==> config.mk <==
export PLATFORM = asap7
export DESIGN_NAME = block_sum_accumulator
export DESIGN_NICKNAME = d
export VERILOG_FILES = /design/src/rtl/block_sum_accumulator.sv
export SDC_FILE = /design/constraint.sdc
export NUM_CORES = 1
export LEC_CHECK = 0
export ABC_CLOCK_PERIOD_IN_PS = 634
export BUFFER_PORTS_ARGS = -buffer_cell BUFx3_ASAP7_75t_R
export CAP_MARGIN = 20
export CELL_PAD_IN_SITES_DETAIL_PLACEMENT = 1
export CELL_PAD_IN_SITES_GLOBAL_PLACEMENT = 1
export CORE_MARGIN = 1
export CORE_UTILIZATION = 40
export CORNER = WC
export DETAILED_ROUTE_END_ITERATION = 6
export PLACE_DENSITY_LB_ADDON = 0.3
export SLEW_MARGIN = 40
export SYNTH_ARGS = -nofsm -noshare
export SYNTH_HDL_FRONTEND = slang
export SYNTH_SLANG_ARGS = --single-unit
==> constraint.sdc <==
# times in ps, capacitances in fF
create_clock -name clk -period 634 [get_ports clk]
set_clock_uncertainty 5 [all_clocks]
set_input_delay 31.7 -clock clk [delete_from_list [all_inputs] [get_ports clk]]
set_output_delay 31.7 -clock clk [all_outputs]
set_load 1 [all_outputs]
==> src/rtl/block_sum_accumulator.sv <==
// rtl/block_sum_accumulator.sv - sums blocks of 2^DIV_LOG2 samples for the rounding divider
module block_sum_accumulator #(
    parameter int DIV_LOG2  = 3,
    parameter int OUT_WIDTH = 32,
    parameter int IN_WIDTH  = OUT_WIDTH + DIV_LOG2
) (
    input  logic                 clk,
    input  logic                 resetn,
    input  logic [OUT_WIDTH-1:0] din,
    input  logic                 din_valid,
    output logic                 din_ready,
    input  logic                 clear,
    output logic [IN_WIDTH-1:0]  sum,
    output logic                 sum_valid,
    input  logic                 sum_ready,
    output logic [DIV_LOG2-1:0]  cnt
);

    // Count value of the sample that closes a block.
    localparam logic [DIV_LOG2-1:0] LAST_CNT = '1;

    logic [IN_WIDTH-1:0] r_acc;
    logic [DIV_LOG2-1:0] r_cnt;
    logic [IN_WIDTH-1:0] r_sum;
    logic                r_sum_valid;

    logic                w_last;
    logic                w_din_ready;
    logic                w_accept;
    logic                w_complete;
    logic [IN_WIDTH-1:0] w_acc_next;

    // Handshake decode: stall only when the closing sample would overwrite a held result.
    always_comb begin
        w_last      = (r_cnt == LAST_CNT);
        w_din_ready = !clear && !(w_last && r_sum_valid && !sum_ready);
        w_accept    = din_valid && w_din_ready;
        w_complete  = w_accept && w_last;
        // Zero-extended sample; the sum width leaves room for a full block of max samples.
        w_acc_next  = r_acc + IN_WIDTH'(din);
    end

    // Partial-block accumulator and sample counter.
    always_ff @(posedge clk or negedge resetn) begin
        if (!resetn) begin
            r_acc <= '0;
            r_cnt <= '0;
        end else if (clear) begin
            r_acc <= '0;
            r_cnt <= '0;
        end else if (w_accept) begin
            if (w_last) begin
                r_acc <= '0;
                r_cnt <= '0;
            end else begin
                r_acc <= w_acc_next;
                r_cnt <= r_cnt + DIV_LOG2'(1);
            end
        end
    end

    // Result register: a completion and a consume in the same cycle reload without a bubble.
    always_ff @(posedge clk or negedge resetn) begin
        if (!resetn) begin
            r_sum       <= '0;
            r_sum_valid <= 1'b0;
        end else if (w_complete) begin
            r_sum       <= w_acc_next;
            r_sum_valid <= 1'b1;
        end else if (r_sum_valid && sum_ready) begin
            r_sum_valid <= 1'b0;
        end
    end

    assign din_ready = w_din_ready;
    assign sum       = r_sum;
    assign sum_valid = r_sum_valid;
    assign cnt       = r_cnt;

endmodule

### Word level (Yosys, flattened, before mapping)

Cells that the tools add are included.

* flip-flop bits (word level): 74
* output and inout bits: 40

* muxes and demuxes: 8
* reductions and logical operators: 11
* $add $sub $neg: 2
* equality and inequality tests: 1

Operators by type and width (number)
* $mux W35: 3
* $add A35 B32 Y35: 1
* $mux W3: 3
* $logic_and A1 B1 Y1: 6
* $reduce_bool A2 Y1: 2
* $add A3 B1 Y3 const B: 1
* $eq A3 B3 Y1 const B: 1
* $logic_not A1 Y1: 3
* $mux W1: 2

### Longest topological paths before layout

Gate-level depths: netlist of run 1.

* depth in word-level cells: 8
* gate-level depth with buffers: 13

### Worst setup path after synthesis of run 1

Ideal clock, no wire load.

* path type: register to register
* from: register r_acc[0]
* to: register r_acc[33]
* stages on the path, launching flop included: 14
* path buffers: 1
* arrival time: 601.4 ps
* slack: -5.6 ps
* clock period less this slack: 639.6 ps
* cells stage by stage: DFFASRHQNx1 -> INVx1 -> AND2x2 -> FAx1 -> INVx1 -> AO221x1 -> AND4x2 -> AO211x2 -> AO21x2 -> AO31x2 -> AO21x1 -> BUFx6f -> AND4x1 -> OR3x2

* longest elaborated chain between the ends: 4

RTL lines
* from (decl): RTL line 22 `logic [IN_WIDTH-1:0] r_acc;`
* from (signal assigned): RTL line 56 `r_acc <= w_acc_next;`
* $add A35 B32 Y35: RTL line 40 `w_acc_next = r_acc + IN_WIDTH'(din);`
* $mux W35: RTL line 52 `if (w_last) begin`
* $mux W35: RTL line 51 `end else if (w_accept) begin`
* $mux W35: RTL line 48 `end else if (clear) begin`

Every way passes these cells. The select of a mux whose other input is x is not followed.
A chain may end at the register's enable or synchronous reset.

### Final worst setup path of run 1

Same ends and word-level chain as after synthesis.

==> flow_summary.html, run 1 <==
<table>
<tr><th>Metric</th><th>Value</th></tr>
<tr><th colspan="2">Critical path</th></tr>
<tr><td>Worst path max stage delay</td><td>99 ps</td></tr>
<tr><td>Worst R2R Setup Slack</td><td>17 ps</td></tr>
<tr><td>CP Data Required Time</td><td>697 ps</td></tr>
<tr><td>Worst setup SP type</td><td>flop</td></tr>
<tr><td>Setup crit end kind</td><td>flop</td></tr>
<tr><td>Startpoint-to-endpoint class of the critical path</td><td>flop to flop</td></tr>
<tr><td>CP max stage cell</td><td>DFFASRHQNx1_ASAP7_75t_R</td></tr>
<tr><td>Largest fanout on the critical path</td><td>8</td></tr>
<tr><td>Cells traversed along the worst timing path</td><td>INVx1, AND2x2, FAx1, INVx1, AO221x1, AND4x2, AO211x2, AO21x2, AO31x2, AO21x2, AND4x1, OR3x2</td></tr>
<tr><td>Arrival time reported for the critical path endpoint</td><td>between 600 and 700 ps</td></tr>
<tr><th colspan="2">Cells and area</th></tr>
<tr><td>Final core utilization</td><td>47.8%</td></tr>
<tr><td>Final Non-Filler Cells</td><td>922</td></tr>
<tr><td>Number of diodes</td><td>0</td></tr>
<tr><td>Fraction of final layout cells sized beyond drive strength 1</td><td>39.8%</td></tr>
<tr><td>Total non-filler cell area in the finished layout</td><td>99.8 um2</td></tr>
<tr><td>Final layout net count</td><td>849</td></tr>
<tr><td>Post-synthesis to final-layout area growth</td><td>16.6%</td></tr>
<tr><td>Filler instances</td><td>~1400</td></tr>
<tr><th colspan="2">STA</th></tr>
<tr><td>WHS</td><td>4.38 ps</td></tr>
<tr><td>Worst slew slack as a fraction of its limit</td><td>around 44%</td></tr>
<tr><td>Setup slack after layout</td><td>17.2 ps</td></tr>
<tr><td>Shortest period the worst path allows</td><td>approximately 600 ps</td></tr>
<tr><td>Final clock period utilization by the worst path</td><td>97.3%</td></tr>
<tr><td>Fin. max-slew vios</td><td>0</td></tr>
<tr><td>Peak Freq</td><td>1620 MHz</td></tr>
<tr><td>Setup_tns</td><td>0 ps</td></tr>
<tr><td>Transition time at the pin with the least slew margin</td><td>about 180 ps</td></tr>
<tr><td>Number of failing hold endpoints at the final stage</td><td>0</td></tr>
<tr><td>Number of setup violations in the final report</td><td>0</td></tr>
<tr><th colspan="2">Placed design</th></tr>
<tr><td>Post-placement cell area</td><td>97.1 um2</td></tr>
<tr><td>Minimum setup slack after placement</td><td>-3.46 ps</td></tr>
<tr><td>Number of I/O port buffers</td><td>76</td></tr>
<tr><td>Number of placed instances, taps included</td><td>894</td></tr>
<tr><td>Routability cong.</td><td>0.588</td></tr>
<tr><td>Detailed-placement wirelength estimate</td><td>about 1.6 mm</td></tr>
<tr><th colspan="2">Synth</th></tr>
<tr><td>Top FF cell, synth</td><td>DFFASRHQNx1_ASAP7_75t_R</td></tr>
<tr><td>Post-synthesis share of cell area spent on xor and xnor gates</td><td>12.0%</td></tr>
<tr><td>Cell area after synthesis</td><td>85.6 um2</td></tr>
<tr><td>Unique masters post-synth</td><td>41</td></tr>
<tr><td>Cell with the most instances after synthesis</td><td>INVx1_ASAP7_75t_R</td></tr>
<tr><td>Gate count after technology mapping</td><td>659</td></tr>
<tr><td>Mean cell area of the mapped netlist</td><td>0.130 um2</td></tr>
<tr><td>Seq/Total Area, Yosys</td><td>~33%</td></tr>
<tr><td>Yosys reg bits</td><td>74</td></tr>
<tr><td>Adder and majority gate portion of the synthesized area</td><td>2.08%</td></tr>
<tr><td>Compound-gate portion of the synthesized area</td><td>between 20 and 25%</td></tr>
<tr><td>Share of the synthesized area in the top cell type</td><td>32.8%</td></tr>
<tr><td>Library cell occupying the most area in the post-synthesis netlist</td><td>DFFASRHQNx1_ASAP7_75t_R</td></tr>
<tr><td>Basic-gate share of the synthesized area counting and, or, nand and nor cells</td><td>22.5%</td></tr>
<tr><td>Top post-synthesis cells by area</td><td>DFFASRHQNx1_ASAP7_75t_R 33%, XNOR2x2_ASAP7_75t_R 9.9%, AO21x1_ASAP7_75t_R 7.1%, AND2x2_ASAP7_75t_R 6.7%, INVx1_ASAP7_75t_R 4.6%</td></tr>
<tr><td>Synthesis Warnings</td><td>1</td></tr>
<tr><td>Combinational family with the most area after synthesis</td><td>compound AO/OA/AOI/OAI gates</td></tr>
<tr><td>Fraction of registers with async set/reset</td><td>100%</td></tr>
<tr><td>Leading cell types by count after synthesis</td><td>91 x INVx1_ASAP7_75t_R, 74 x DFFASRHQNx1_ASAP7_75t_R, 69 x AO21x1_ASAP7_75t_R</td></tr>
<tr><th colspan="2">Routing</th></tr>
<tr><td>Wire length on M4</td><td>131 um</td></tr>
<tr><td>Antenna viol nets, final</td><td>0</td></tr>
<tr><td>Count of unresolved DRC violations after routing</td><td>0</td></tr>
<tr><td>Routed via count</td><td>6561</td></tr>
<tr><td>Iter 0 DRT Violations</td><td>167</td></tr>
<tr><td>Detail-routed net length per standard cell</td><td>2.20 um</td></tr>
<tr><td>Length of routed wiring on M2</td><td>799 um</td></tr>
<tr><td>Number of vias per cell</td><td>7.12</td></tr>
<tr><td>Wire length on M3</td><td>1.04 mm</td></tr>
<tr><td>Total iterations of the first detailed-routing run</td><td>4</td></tr>
<tr><td>Detailed-route wire length</td><td>2.03 mm</td></tr>
<tr><th colspan="2">Floorplanning</th></tr>
<tr><td>Area of the core</td><td>~210 um2</td></tr>
<tr><td>Overall die area</td><td>about 280 um2</td></tr>
<tr><td>Horiz. Die Dim</td><td>16.6 um</td></tr>
<tr><td>Number of ports placed on the die boundary</td><td>a little under 80</td></tr>
<tr><td>Standard-cell rows</td><td>53</td></tr>
<tr><td>Die height</td><td>approximately 17 um</td></tr>
<tr><td>Initial core utilization</td><td>between 40% and 50%</td></tr>
<tr><th colspan="2">CTS</th></tr>
<tr><td>Clock-pin slew on the worst setup and hold paths</td><td>roughly 40 ps</td></tr>
<tr><td>Sinks on Clock Net</td><td>74</td></tr>
<tr><td>Worst-skew pair later-pin latency</td><td>roughly 96 ps</td></tr>
<tr><td>TritonCTS clock tree</td><td>built</td></tr>
<tr><td>CTS H-Tree Depth</td><td>3</td></tr>
<tr><td>Clock root buffer master</td><td>BUFx4_ASAP7_75t_R</td></tr>
<tr><td>Total clock buffers created by CTS</td><td>9</td></tr>
<tr><td>Number of buffers between clock root and the deepest sink</td><td>2</td></tr>
<tr><th colspan="2">Power</th></tr>
<tr><td>Pwr Total</td><td>0.362 mW</td></tr>
<tr><td>Static Leakage</td><td>1110 nW</td></tr>
<tr><td>Maximum VDD drop</td><td>1300 uV</td></tr>
<tr><td>Power per unit of standard cell area</td><td>3630 nW/um2</td></tr>
<tr><th colspan="2">Job</th></tr>
<tr><td>Count of max-cap constraint violations</td><td>0</td></tr>
<tr><th colspan="2">Outcome</th></tr>
<tr><td>Result of the run</td><td>completed</td></tr>
<tr><th colspan="2">GRT</th></tr>
<tr><td>Via count of the first global-routing pass</td><td>6357</td></tr>
<tr><td>Wire length of the first global-routing pass</td><td>3.22 mm</td></tr>
<tr><td>Largest net degree at the start of global routing</td><td>45</td></tr>
<tr><td>Grt ovf</td><td>0</td></tr>
<tr><td>Global Route Usage Sum</td><td>8.94%</td></tr>
<tr><th colspan="2">Hold path</th></tr>
<tr><td>Worst min-delay path class</td><td>primary input to flop</td></tr>
</table>
==> layout make-up <==
class / count / area [um2] / area share (%)
inverter: 92 / 4.05 / 4.06
timing repair buffer: 104 / 8.92 / 8.94
tie: 74 / 3.24 / 3.24
multi-input combinational: 456 / 50.8 / 50.9
clock buffer: 11 / 1.20 / 1.20
tap: 106 / 3.09 / 3.10
sequential: 74 / 28.1 / 28.1
clock inverter: 5 / 0.452 / 0.453
==> placed cells by master, fill, tap and decap left out, drive strengths merged, types with 12 or more instances in the layout <==
| master | instances |
|---|---|
| TIEHI | 74 |
| AND3 | 34 |
| OA211 | 13 |
| AO21 | 70 |
| AO32 | 23 |
| OR2 | 24 |
| OR3 | 14 |
| BUF | 115 |
| DFFASRHQN | 74 |
| AND2 | 66 |
| NAND2 | 12 |
| XNOR2 | 55 |
| NOR2 | 38 |
| MAJ | 12 |
| INV | 97 |
==> cells by family (layout without fill, tap and decap cells) <==
| group | count (synthesis) | in the layout |
|---|---|---|
| AO/OA/AOI/OAI | 171 | 171 |
| AND/OR/NAND/NOR | 208 | 208 |
| XOR/XNOR | 64 | 64 |
| flip-flops | 74 | 74 |
| adder cells (fa/ha/maj) | 13 | 13 |
| buffers and inverters | 128 | 212 |
| other | 1 | 74 |
==> power breakdown <==
group / switching, mW / internal (mW)
clock: 0.0428 / 0.0298
combinational: 0.0912 / 0.0964
sequential: 0.00859 / 0.0920
total: 0.143 / 0.218
==> final timing paths <==
| check | from | endpoint | cells after the start |
|---|---|---|---|
| setup / recovery | r_acc[0]$_DFFE_PN0P_ | r_acc[33]$_DFFE_PN0P_ | 12 |
| hold reg to reg | sum[8]$_DFFE_PN0P_ | sum[8]$_DFFE_PN0P_ | 2 |
| max in group asynchronous | resetn | sum[21]$_DFFE_PN0P_ | 4 |
| min in group asynchronous | resetn | sum[8]$_DFFE_PN0P_ | 4 |
| hold / removal | din[5] | r_acc[5]$_DFFE_PN0P_ | 4 |
| setup reg to reg | r_acc[0]$_DFFE_PN0P_ | r_acc[33]$_DFFE_PN0P_ | 12 |
==> worst max-delay path: cells and delay by family, from the launching register on <==
family                   cells  cell delay [ps]
flip-flops                   1               99
AND/OR/NAND/NOR              4              175
AO/OA/AOI/OAI                5              220
adder cells (fa/ha/maj)      1               34
buffers and inverters        2               55
==> per-layer routing <==
layer | part of all wire (%) | vias to the layer above | GRT usage (%)
M2 | 39 | 3752 | 20.3
M6 | 0 | 0 | 0
M7 | 0 | - | 0
M1 | - | 2447 | -
M4 | 6.5 | 64 | 1.70
M5 | 3.1 | 0 | 2.68
M3 | 51 | 298 | 18.7
==> flip-flops by register name (all words and copies together), names as in the netlist <==
register,count
sum,35
sum_valid,1
r_acc,35
cnt,3
==> timing repair <==
action | in CTS | in global routing
pin swaps | 0 | 4
hold buffers | 10 | 0
hold endpoints to repair | 49 | 0
setup buffers | 0 | 2
setup endpoints to repair | 5 | 10
(Power assumes the default switching activity.)
==> inputs of run 2 (changes only) <==
==> constraint.sdc (replaced) <==
# times in ps, capacitances in fF
create_clock -name clk -period 634 [get_ports clk]
set_clock_uncertainty 5 [all_clocks]
set_input_delay 126.8 -clock clk [delete_from_list [all_inputs] [get_ports clk]]
set_output_delay 126.8 -clock clk [all_outputs]
set_load 1 [all_outputs]
==> run 2 against run 1 <==
Net effect:
- final area is 0.10% higher
- fmax decreased by 0.77%
- non-clock buffer count grew 5
- critical path depth increased by 1
- sequential cell count stayed put
- clock-buffer cell count fell by 1
- die area is the same
==> flow_summary.html, run 2 (synthesis results as in run 1) <==
<table>
<tr><th>Metric</th><th>Value</th></tr>
<tr><th colspan="2">Outcome</th></tr>
<tr><td>Result of the run</td><td>completed</td></tr>
<tr><th colspan="2">Routing</th></tr>
<tr><td>Routed via count</td><td>6589</td></tr>
<tr><td>Detailed-route wire length</td><td>2.06 mm</td></tr>
<tr><td>Number of vias per cell</td><td>7.12</td></tr>
<tr><td>Total iterations of the first detailed-routing run</td><td>3</td></tr>
<tr><td>Count of unresolved DRC violations after routing</td><td>0</td></tr>
<tr><td>Antenna viol nets, final</td><td>0</td></tr>
<tr><td>Iter 0 DRT Violations</td><td>between 150 and 200</td></tr>
<tr><td>Detail-routed net length per standard cell</td><td>2.22 um</td></tr>
<tr><th colspan="2">Placed design</th></tr>
<tr><td>Minimum setup slack after placement</td><td>-28.9 ps</td></tr>
<tr><td>Post-placement cell area</td><td>approximately 98 um2</td></tr>
<tr><td>Detailed-placement wirelength estimate</td><td>around 1.6 mm</td></tr>
<tr><td>Routability cong.</td><td>0.578</td></tr>
<tr><td>Number of I/O port buffers</td><td>76</td></tr>
<tr><th colspan="2">Cells and area</th></tr>
<tr><td>Fraction of final layout cells sized beyond drive strength 1</td><td>about two fifths</td></tr>
<tr><td>Number of diodes</td><td>0</td></tr>
<tr><td>Filler instances</td><td>between 1000 and 1500</td></tr>
<tr><td>Total non-filler cell area in the finished layout</td><td>99.9 um2</td></tr>
<tr><td>Post-synthesis to final-layout area growth</td><td>16.7%</td></tr>
<tr><td>Final layout net count</td><td>854</td></tr>
<tr><td>Most common cell after layout, fill and taps aside</td><td>INVx1_ASAP7_75t_R</td></tr>
<tr><td>Commonest non-fill, non-tap cells in the layout</td><td>91 x INVx1_ASAP7_75t_R, 79 x BUFx3_ASAP7_75t_R, 74 x DFFASRHQNx1_ASAP7_75t_R, 74 x TIEHIx1_ASAP7_75t_R, 69 x AO21x1_ASAP7_75t_R</td></tr>
<tr><td>Final core utilization</td><td>a little under half</td></tr>
<tr><th colspan="2">Power</th></tr>
<tr><td>Sw Ratio</td><td>39.1%</td></tr>
<tr><td>Power share of the clock group</td><td>18.9%</td></tr>
<tr><td>Reg power frac</td><td>28.0%</td></tr>
<tr><td>Net Sw Power</td><td>about 0.14 mW</td></tr>
<tr><td>Maximum VDD drop</td><td>1060 uV</td></tr>
<tr><td>Power per unit of standard cell area</td><td>3610 nW/um2</td></tr>
<tr><td>Static Leakage</td><td>between 1000 and 1500 nW</td></tr>
<tr><td>Combinational share of power</td><td>between 50% and 60%</td></tr>
<tr><td>Cell-internal power</td><td>0.218 mW</td></tr>
<tr><th colspan="2">STA</th></tr>
<tr><td>Transition time at the pin with the least slew margin</td><td>175 ps</td></tr>
<tr><td>Unrepaired setup endpoints after global routing</td><td>yes</td></tr>
<tr><td>Setup_tns</td><td>0 ps</td></tr>
<tr><td>Shortest period the worst path allows</td><td>622 ps</td></tr>
<tr><td>Peak Freq</td><td>about 1600 MHz</td></tr>
<tr><td>Final clock period utilization by the worst path</td><td>98.0%</td></tr>
<tr><td>Worst slew slack as a fraction of its limit</td><td>a little under half</td></tr>
<tr><td>Number of failing hold endpoints at the final stage</td><td>0</td></tr>
<tr><td>Setup slack after layout</td><td>around 12 ps</td></tr>
<tr><td>Number of setup violations in the final report</td><td>0</td></tr>
<tr><td>Fin. max-slew vios</td><td>0</td></tr>
<tr><th colspan="2">Floorplanning</th></tr>
<tr><td>Standard-cell rows</td><td>53</td></tr>
<tr><td>Initial core utilization</td><td>41.0%</td></tr>
<tr><td>Overall die area</td><td>around 280 um2</td></tr>
<tr><td>Horiz. Die Dim</td><td>roughly 17 um</td></tr>
<tr><td>Area of the core</td><td>209 um2</td></tr>
<tr><td>Number of ports placed on the die boundary</td><td>77</td></tr>
<tr><td>Die height</td><td>16.6 um</td></tr>
<tr><th colspan="2">Job</th></tr>
<tr><td>Count of max-cap constraint violations</td><td>0</td></tr>
<tr><th colspan="2">CTS</th></tr>
<tr><td>Clock root buffer master</td><td>BUFx4_ASAP7_75t_R</td></tr>
<tr><td>Number of buffers between clock root and the deepest sink</td><td>2</td></tr>
<tr><td>Worst-skew pair later-pin latency</td><td>roughly 95 ps</td></tr>
<tr><td>TritonCTS clock tree</td><td>built</td></tr>
<tr><td>Clock-pin slew on the worst setup and hold paths</td><td>40 ps</td></tr>
<tr><td>Sinks on Clock Net</td><td>74</td></tr>
<tr><td>CTS H-Tree Depth</td><td>3</td></tr>
<tr><td>Total clock buffers created by CTS</td><td>9</td></tr>
<tr><th colspan="2">Critical path</th></tr>
<tr><td>Arrival time reported for the critical path endpoint</td><td>685 ps</td></tr>
<tr><td>Setup crit end kind</td><td>flop</td></tr>
<tr><td>Largest fanout on the critical path</td><td>4</td></tr>
<tr><td>CP Data Required Time</td><td>around 700 ps</td></tr>
<tr><td>Worst setup SP type</td><td>flop</td></tr>
<tr><td>Startpoint-to-endpoint class of the critical path</td><td>flop to flop</td></tr>
<tr><th colspan="2">GRT</th></tr>
<tr><td>Grt ovf</td><td>0</td></tr>
<tr><td>Wire length of the first global-routing pass</td><td>~3.2 mm</td></tr>
<tr><td>Largest net degree at the start of global routing</td><td>43</td></tr>
<tr><td>Via count of the first global-routing pass</td><td>6332</td></tr>
<tr><td>Global Route Usage Sum</td><td>8.96%</td></tr>
<tr><th colspan="2">Hold path</th></tr>
<tr><td>Worst min-delay path class</td><td>primary input to flop</td></tr>
</table>
==> run 2: cell count changes in the layout (fill, tap and decap cells not counted), sizes merged <==
cell  previous run  this run
BUF            115       119
INV             97        96
==> run 2: final cells by class <==
type	instances	area [um2]	area share [%]
well taps	106	3.09	3.09
inverters	92	4.05	4.06
tie cells	74	3.24	3.24
clock inverters	4	0.335	0.336
multi-input cells	456	50.8	50.8
clock buffers	10	1.12	1.12
flip-flops and latches	74	28.1	28.1
repair buffers	109	9.24	9.25
==> run 2: final timing paths <==
kind / endpoint / slack [ps] / start / cells after the start
min in group asynchronous: sum[7]$_DFFE_PN0P_ / 52 / resetn / 1
max in group asynchronous: r_acc[21]$_DFFE_PN0P_ / 440 / resetn / 2
min: sum_valid$_DFFE_PN0P_ / 32 / sum_ready / 2
max reg2reg: r_acc[33]$_DFFE_PN0P_ / 12 / r_acc[0]$_DFFE_PN0P_ / 13
max: r_acc[33]$_DFFE_PN0P_ / 12 / r_acc[0]$_DFFE_PN0P_ / 13
min reg2reg: sum_valid$_DFFE_PN0P_ / 85 / sum_valid$_DFFE_PN0P_ / 1
==> run 2: stage by stage <==
step	cells	power, mW	hold slack [ps]
floorplan	732	0.263	78.6
global placement	905	0.290	81.6
detailed placement	905	0.292	86.7
CTS	922	0.360	28.3
global route	925	0.374	27.0
finish	925	0.360	32.1
==> run 2: routing by layer <==
| metal | up-vias | GRT usage [%] | wire length (um) |
|---|---|---|---|
| M1 | 2455 | - | - |
| M2 | 3773 | 20.0 | 783 |
| M3 | 303 | 19.3 | 1080 |
| M7 | - | 0 | 0 |
| M5 | 0 | 2.07 | 52 |
| M4 | 58 | 2.04 | 142 |
| M6 | 0 | 0 | 0 |
==> run 2: critical path, cell delays in order (launching register included) <==
cell,delay (ps)
DFFASRHQNx1_ASAP7_75t_R,104
INVx1_ASAP7_75t_R,25
AND2x2_ASAP7_75t_R,36
FAx1_ASAP7_75t_R,31
INVx1_ASAP7_75t_R,29
AO221x1_ASAP7_75t_R,45
AND4x2_ASAP7_75t_R,57
AO211x2_ASAP7_75t_R,46
AO21x2_ASAP7_75t_R,35
AO31x2_ASAP7_75t_R,34
AO21x1_ASAP7_75t_R,39
BUFx3_ASAP7_75t_R,37
AND4x1_ASAP7_75t_R,45
OR3x2_ASAP7_75t_R,27
==> run 2: power groups by stage <==
stage / logic [mW] / registers, mW / clock network [mW]
floorplan: 0.161 / 0.102 / 0
global placement: 0.187 / 0.103 / 0
detailed placement: 0.189 / 0.103 / 0
CTS: 0.190 / 0.101 / 0.0690
global route: 0.200 / 0.102 / 0.0718
finish: 0.191 / 0.101 / 0.0680
==> run 2: timing repair <==
item | CTS | global route
setup endpoints to repair | 3 | 10
resized for setup | 0 | 1
hold buffers | 0 | 0
pin swaps | 1 | 2
setup buffers | 3 | 3
==> inputs of run 3 (changes only) <==
- ABC_AREA: not set -> 1
==> run 3 against run 2 <==
Net effect:
- register-to-register slack gained 68 ps
- first-iteration DRC count down 69%
- utilization is 1.5 points lower
- combinational power is 45% higher
- synthesized area grew 4.7%
- largest cell class unchanged
==> flow_summary.html, run 3 <==
<table>
<tr><th>Metric</th><th>Value</th></tr>
<tr><th colspan="2">Outcome</th></tr>
<tr><td>Result of the run</td><td>completed</td></tr>
<tr><th colspan="2">Synth</th></tr>
<tr><td>Fraction of registers with async set/reset</td><td>100%</td></tr>
<tr><td>Mean cell area of the mapped netlist</td><td>0.131 um2</td></tr>
<tr><td>Combinational family with the most area after synthesis</td><td>compound AO/OA/AOI/OAI gates</td></tr>
<tr><td>Leading cell types by count after synthesis</td><td>111 x INVx1_ASAP7_75t_R, 83 x NOR2x1_ASAP7_75t_R, 74 x DFFASRHQNx1_ASAP7_75t_R</td></tr>
<tr><td>Basic-gate share of the synthesized area counting and, or, nand and nor cells</td><td>approximately a fifth</td></tr>
<tr><td>Seq/Total Area, Yosys</td><td>about 31%</td></tr>
<tr><td>Cell area after synthesis</td><td>89.6 um2</td></tr>
<tr><td>Library cell occupying the most area in the post-synthesis netlist</td><td>DFFASRHQNx1_ASAP7_75t_R</td></tr>
<tr><td>Top post-synthesis cells by area</td><td>DFFASRHQNx1_ASAP7_75t_R 31%, AOI21x1_ASAP7_75t_R 9.5%, OAI21x1_ASAP7_75t_R 8.2%, NOR2x1_ASAP7_75t_R 8.1%, INVx1_ASAP7_75t_R 5.4%</td></tr>
<tr><td>Top FF cell, synth</td><td>DFFASRHQNx1_ASAP7_75t_R</td></tr>
<tr><td>Post-synthesis share of cell area spent on xor and xnor gates</td><td>12.6%</td></tr>
<tr><td>Cell with the most instances after synthesis</td><td>INVx1_ASAP7_75t_R</td></tr>
<tr><td>Adder and majority gate portion of the synthesized area</td><td>0.374%</td></tr>
<tr><td>Synthesis Warnings</td><td>1</td></tr>
<tr><td>Yosys reg bits</td><td>74</td></tr>
<tr><td>Compound-gate portion of the synthesized area</td><td>25.4%</td></tr>
<tr><td>Share of the synthesized area in the top cell type</td><td>31.3%</td></tr>
<tr><td>Gate count after technology mapping</td><td>682</td></tr>
<tr><td>Unique masters post-synth</td><td>slightly above 40</td></tr>
<tr><th colspan="2">Routing</th></tr>
<tr><td>Count of unresolved DRC violations after routing</td><td>0</td></tr>
<tr><td>Number of vias per cell</td><td>6.47</td></tr>
<tr><td>Iter 0 DRT Violations</td><td>57</td></tr>
<tr><td>Detail-routed net length per standard cell</td><td>2.11 um</td></tr>
<tr><td>Total iterations of the first detailed-routing run</td><td>3</td></tr>
<tr><td>Detailed-route wire length</td><td>1.99 mm</td></tr>
<tr><td>Routed via count</td><td>6099</td></tr>
<tr><td>Antenna viol nets, final</td><td>0</td></tr>
<tr><th colspan="2">GRT</th></tr>
<tr><td>Largest net degree at the start of global routing</td><td>44</td></tr>
<tr><td>Wire length of the first global-routing pass</td><td>3.16 mm</td></tr>
<tr><td>Grt ovf</td><td>0</td></tr>
<tr><td>Via count of the first global-routing pass</td><td>6183</td></tr>
<tr><td>Global Route Usage Sum</td><td>8.69%</td></tr>
<tr><th colspan="2">Placed design</th></tr>
<tr><td>Detailed-placement wirelength estimate</td><td>1.61 mm</td></tr>
<tr><td>Routability cong.</td><td>0.566</td></tr>
<tr><td>Number of placed instances, taps included</td><td>between 900 and 1000</td></tr>
<tr><td>Number of I/O port buffers</td><td>between 70 and 80</td></tr>
<tr><th colspan="2">Floorplanning</th></tr>
<tr><td>Number of ports placed on the die boundary</td><td>77</td></tr>
<tr><td>Standard-cell rows</td><td>55</td></tr>
<tr><td>Area of the core</td><td>221 um2</td></tr>
<tr><td>Overall die area</td><td>288 um2</td></tr>
<tr><td>Initial core utilization</td><td>between 40% and 50%</td></tr>
<tr><td>Horiz. Die Dim</td><td>17.0 um</td></tr>
<tr><td>Die height</td><td>17.0 um</td></tr>
<tr><th colspan="2">Hold path</th></tr>
<tr><td>Worst min-delay path class</td><td>primary input to asynchronous set/reset pin</td></tr>
<tr><th colspan="2">CTS</th></tr>
<tr><td>Clock root buffer master</td><td>BUFx4_ASAP7_75t_R</td></tr>
<tr><td>Sinks on Clock Net</td><td>74</td></tr>
<tr><td>Number of buffers between clock root and the deepest sink</td><td>2</td></tr>
<tr><td>TritonCTS clock tree</td><td>built</td></tr>
<tr><td>Clock-pin slew on the worst setup and hold paths</td><td>37 ps</td></tr>
<tr><td>Number of resized instances in the post-cts repair step</td><td>0</td></tr>
<tr><td>Post-CTS setup buffer count</td><td>0</td></tr>
<tr><td>Total clock buffers created by CTS</td><td>9</td></tr>
<tr><td>CTS H-Tree Depth</td><td>3</td></tr>
<tr><td>Worst-skew pair later-pin latency</td><td>94 ps</td></tr>
<tr><td>CTS Hold Bufs</td><td>0</td></tr>
<tr><th colspan="2">STA</th></tr>
<tr><td>Shortest period the worst path allows</td><td>554 ps</td></tr>
<tr><td>Worst slew slack as a fraction of its limit</td><td>approximately 45%</td></tr>
<tr><td>Setup_tns</td><td>0 ps</td></tr>
<tr><td>Number of setup violations in the final report</td><td>0</td></tr>
<tr><td>Fin. max-slew vios</td><td>0</td></tr>
<tr><td>Peak Freq</td><td>about 1800 MHz</td></tr>
<tr><td>Final clock period utilization by the worst path</td><td>~87%</td></tr>
<tr><td>Transition time at the pin with the least slew margin</td><td>175 ps</td></tr>
<tr><td>Unrepaired setup endpoints after global routing</td><td>no</td></tr>
<tr><td>Number of failing hold endpoints at the final stage</td><td>0</td></tr>
<tr><th colspan="2">Critical path</th></tr>
<tr><td>Worst setup SP type</td><td>flop</td></tr>
<tr><td>Largest fanout on the critical path</td><td>3</td></tr>
<tr><td>Arrival time reported for the critical path endpoint</td><td>~610 ps</td></tr>
<tr><td>Path depth of the worst reg2reg path</td><td>13</td></tr>
<tr><td>Setup crit end kind</td><td>flop</td></tr>
<tr><td>Startpoint-to-endpoint class of the critical path</td><td>flop to flop</td></tr>
<tr><td>CP Data Required Time</td><td>693 ps</td></tr>
<tr><th colspan="2">Cells and area</th></tr>
<tr><td>Commonest non-fill, non-tap cells in the layout</td><td>110 x INVx1_ASAP7_75t_R, 83 x NOR2x1_ASAP7_75t_R, 76 x BUFx3_ASAP7_75t_R</td></tr>
<tr><td>Number of diodes</td><td>0</td></tr>
<tr><td>Post-synthesis to final-layout area growth</td><td>14.6%</td></tr>
<tr><td>Final Non-Filler Cells</td><td>943</td></tr>
<tr><td>Final layout net count</td><td>867</td></tr>
<tr><td>Filler instances</td><td>1495</td></tr>
<tr><td>Final core utilization</td><td>a little under half</td></tr>
<tr><td>Fraction of final layout cells sized beyond drive strength 1</td><td>29.8%</td></tr>
<tr><td>Most common cell after layout, fill and taps aside</td><td>INVx1_ASAP7_75t_R</td></tr>
<tr><th colspan="2">Power</th></tr>
<tr><td>Reg power frac</td><td>between 20 and 30%</td></tr>
<tr><td>Cell-internal power</td><td>0.270 mW</td></tr>
<tr><td>Static Leakage</td><td>about 1100 nW</td></tr>
<tr><td>Combinational share of power</td><td>57.0%</td></tr>
<tr><td>Power per unit of standard cell area</td><td>between 4000 and 5000 nW/um2</td></tr>
<tr><td>Power share of the clock group</td><td>15.2%</td></tr>
<tr><td>Net Sw Power</td><td>0.214 mW</td></tr>
<tr><td>Maximum VDD drop</td><td>approximately 1300 uV</td></tr>
<tr><td>Sw Ratio</td><td>44.1%</td></tr>
<tr><th colspan="2">Job</th></tr>
<tr><td>Count of max-cap constraint violations</td><td>0</td></tr>
</table>
==> run 3: cell families (layout without fill, tap and decap cells) <==
| group | Yosys count | after routing |
|---|---|---|
| buf+inv | 142 | 220 |
| flops | 74 | 74 |
| other cells | 1 | 74 |
| xor+xnor | 69 | 69 |
| compound gates | 195 | 195 |
| simple gates | 199 | 199 |
| fa+ha+maj | 2 | 2 |
==> run 3: stage by stage <==
stage	power, mW	worst slack [ps]	cell area, um2	hold slack (ps)
global route	0.506	49.3	103	37.0
CTS	0.489	77.3	103	43.6
floorplan	0.362	122	92.8	81.6
finish	0.485	80.3	103	41.1
global placement	0.413	57.0	101	84.7
detailed placement	0.415	44.2	101	86.3
==> run 3: final cells by class <==
class                           count  area (um2)  area share (%)
Multi-Input combinational cell    465        53.5            52.1
Clock inverter                      3       0.262           0.256
Tap cell                          110        3.21            3.12
Tie cell                           74        3.24            3.15
Sequential cell                    74        28.1            27.3
Clock buffer                       12        1.40            1.36
Timing Repair Buffer               80        7.16            6.97
Inverter                          125        5.86            5.71
==> run 3: power groups by stage <==
stage               sequential, mW  clock [mW]  combinational [mW]
floorplan                    0.135           0               0.227
global route                 0.137      0.0779               0.292
detailed placement           0.138           0               0.278
finish                       0.135      0.0736               0.277
global placement             0.137           0               0.275
CTS                          0.135      0.0744               0.279
==> run 3: path summary, 6_finish.rpt <==
kind | slack [ps] | startpoint | end
setup / recovery | 80 | r_acc[0]$_DFFE_PN0P_ | r_acc[34]$_DFFE_PN0P_
hold / removal | 41 | resetn | sum[21]$_DFFE_PN0P_
setup reg to reg | 80 | r_acc[0]$_DFFE_PN0P_ | r_acc[34]$_DFFE_PN0P_
hold reg to reg | 85 | r_acc[0]$_DFFE_PN0P_ | r_acc[0]$_DFFE_PN0P_
max in group asynchronous | 438 | resetn | sum[8]$_DFFE_PN0P_
min in group clk | 57 | sum_ready | sum_valid$_DFFE_PN0P_
==> run 3: per-layer routing <==
layer / wire length, um / GRT usage [%] / part of all wire [%]
M2: 794 / 19.7 / 40
M3: 1010 / 18.3 / 51
M4: 124 / 2.02 / 6.2
M5: 52 / 2.21 / 2.6
M6: 0 / 0 / 0
M7: 0 / 0 / 0
==> run 3: worst max-delay path: stages, from the launching register on <==
cell	delay, ps
DFFASRHQNx1_ASAP7_75t_R	106
INVx1_ASAP7_75t_R	23
NAND2x1_ASAP7_75t_R	31
INVx1_ASAP7_75t_R	26
FAx1_ASAP7_75t_R	36
INVx1_ASAP7_75t_R	31
NAND2x1_ASAP7_75t_R	34
NOR2x1_ASAP7_75t_R	23
OAI21x1_ASAP7_75t_R	32
OAI21x1_ASAP7_75t_R	30
AOI21x1_ASAP7_75t_R	42
OAI21x1_ASAP7_75t_R	33
XOR2x1_ASAP7_75t_R	48
OAI21x1_ASAP7_75t_R	21
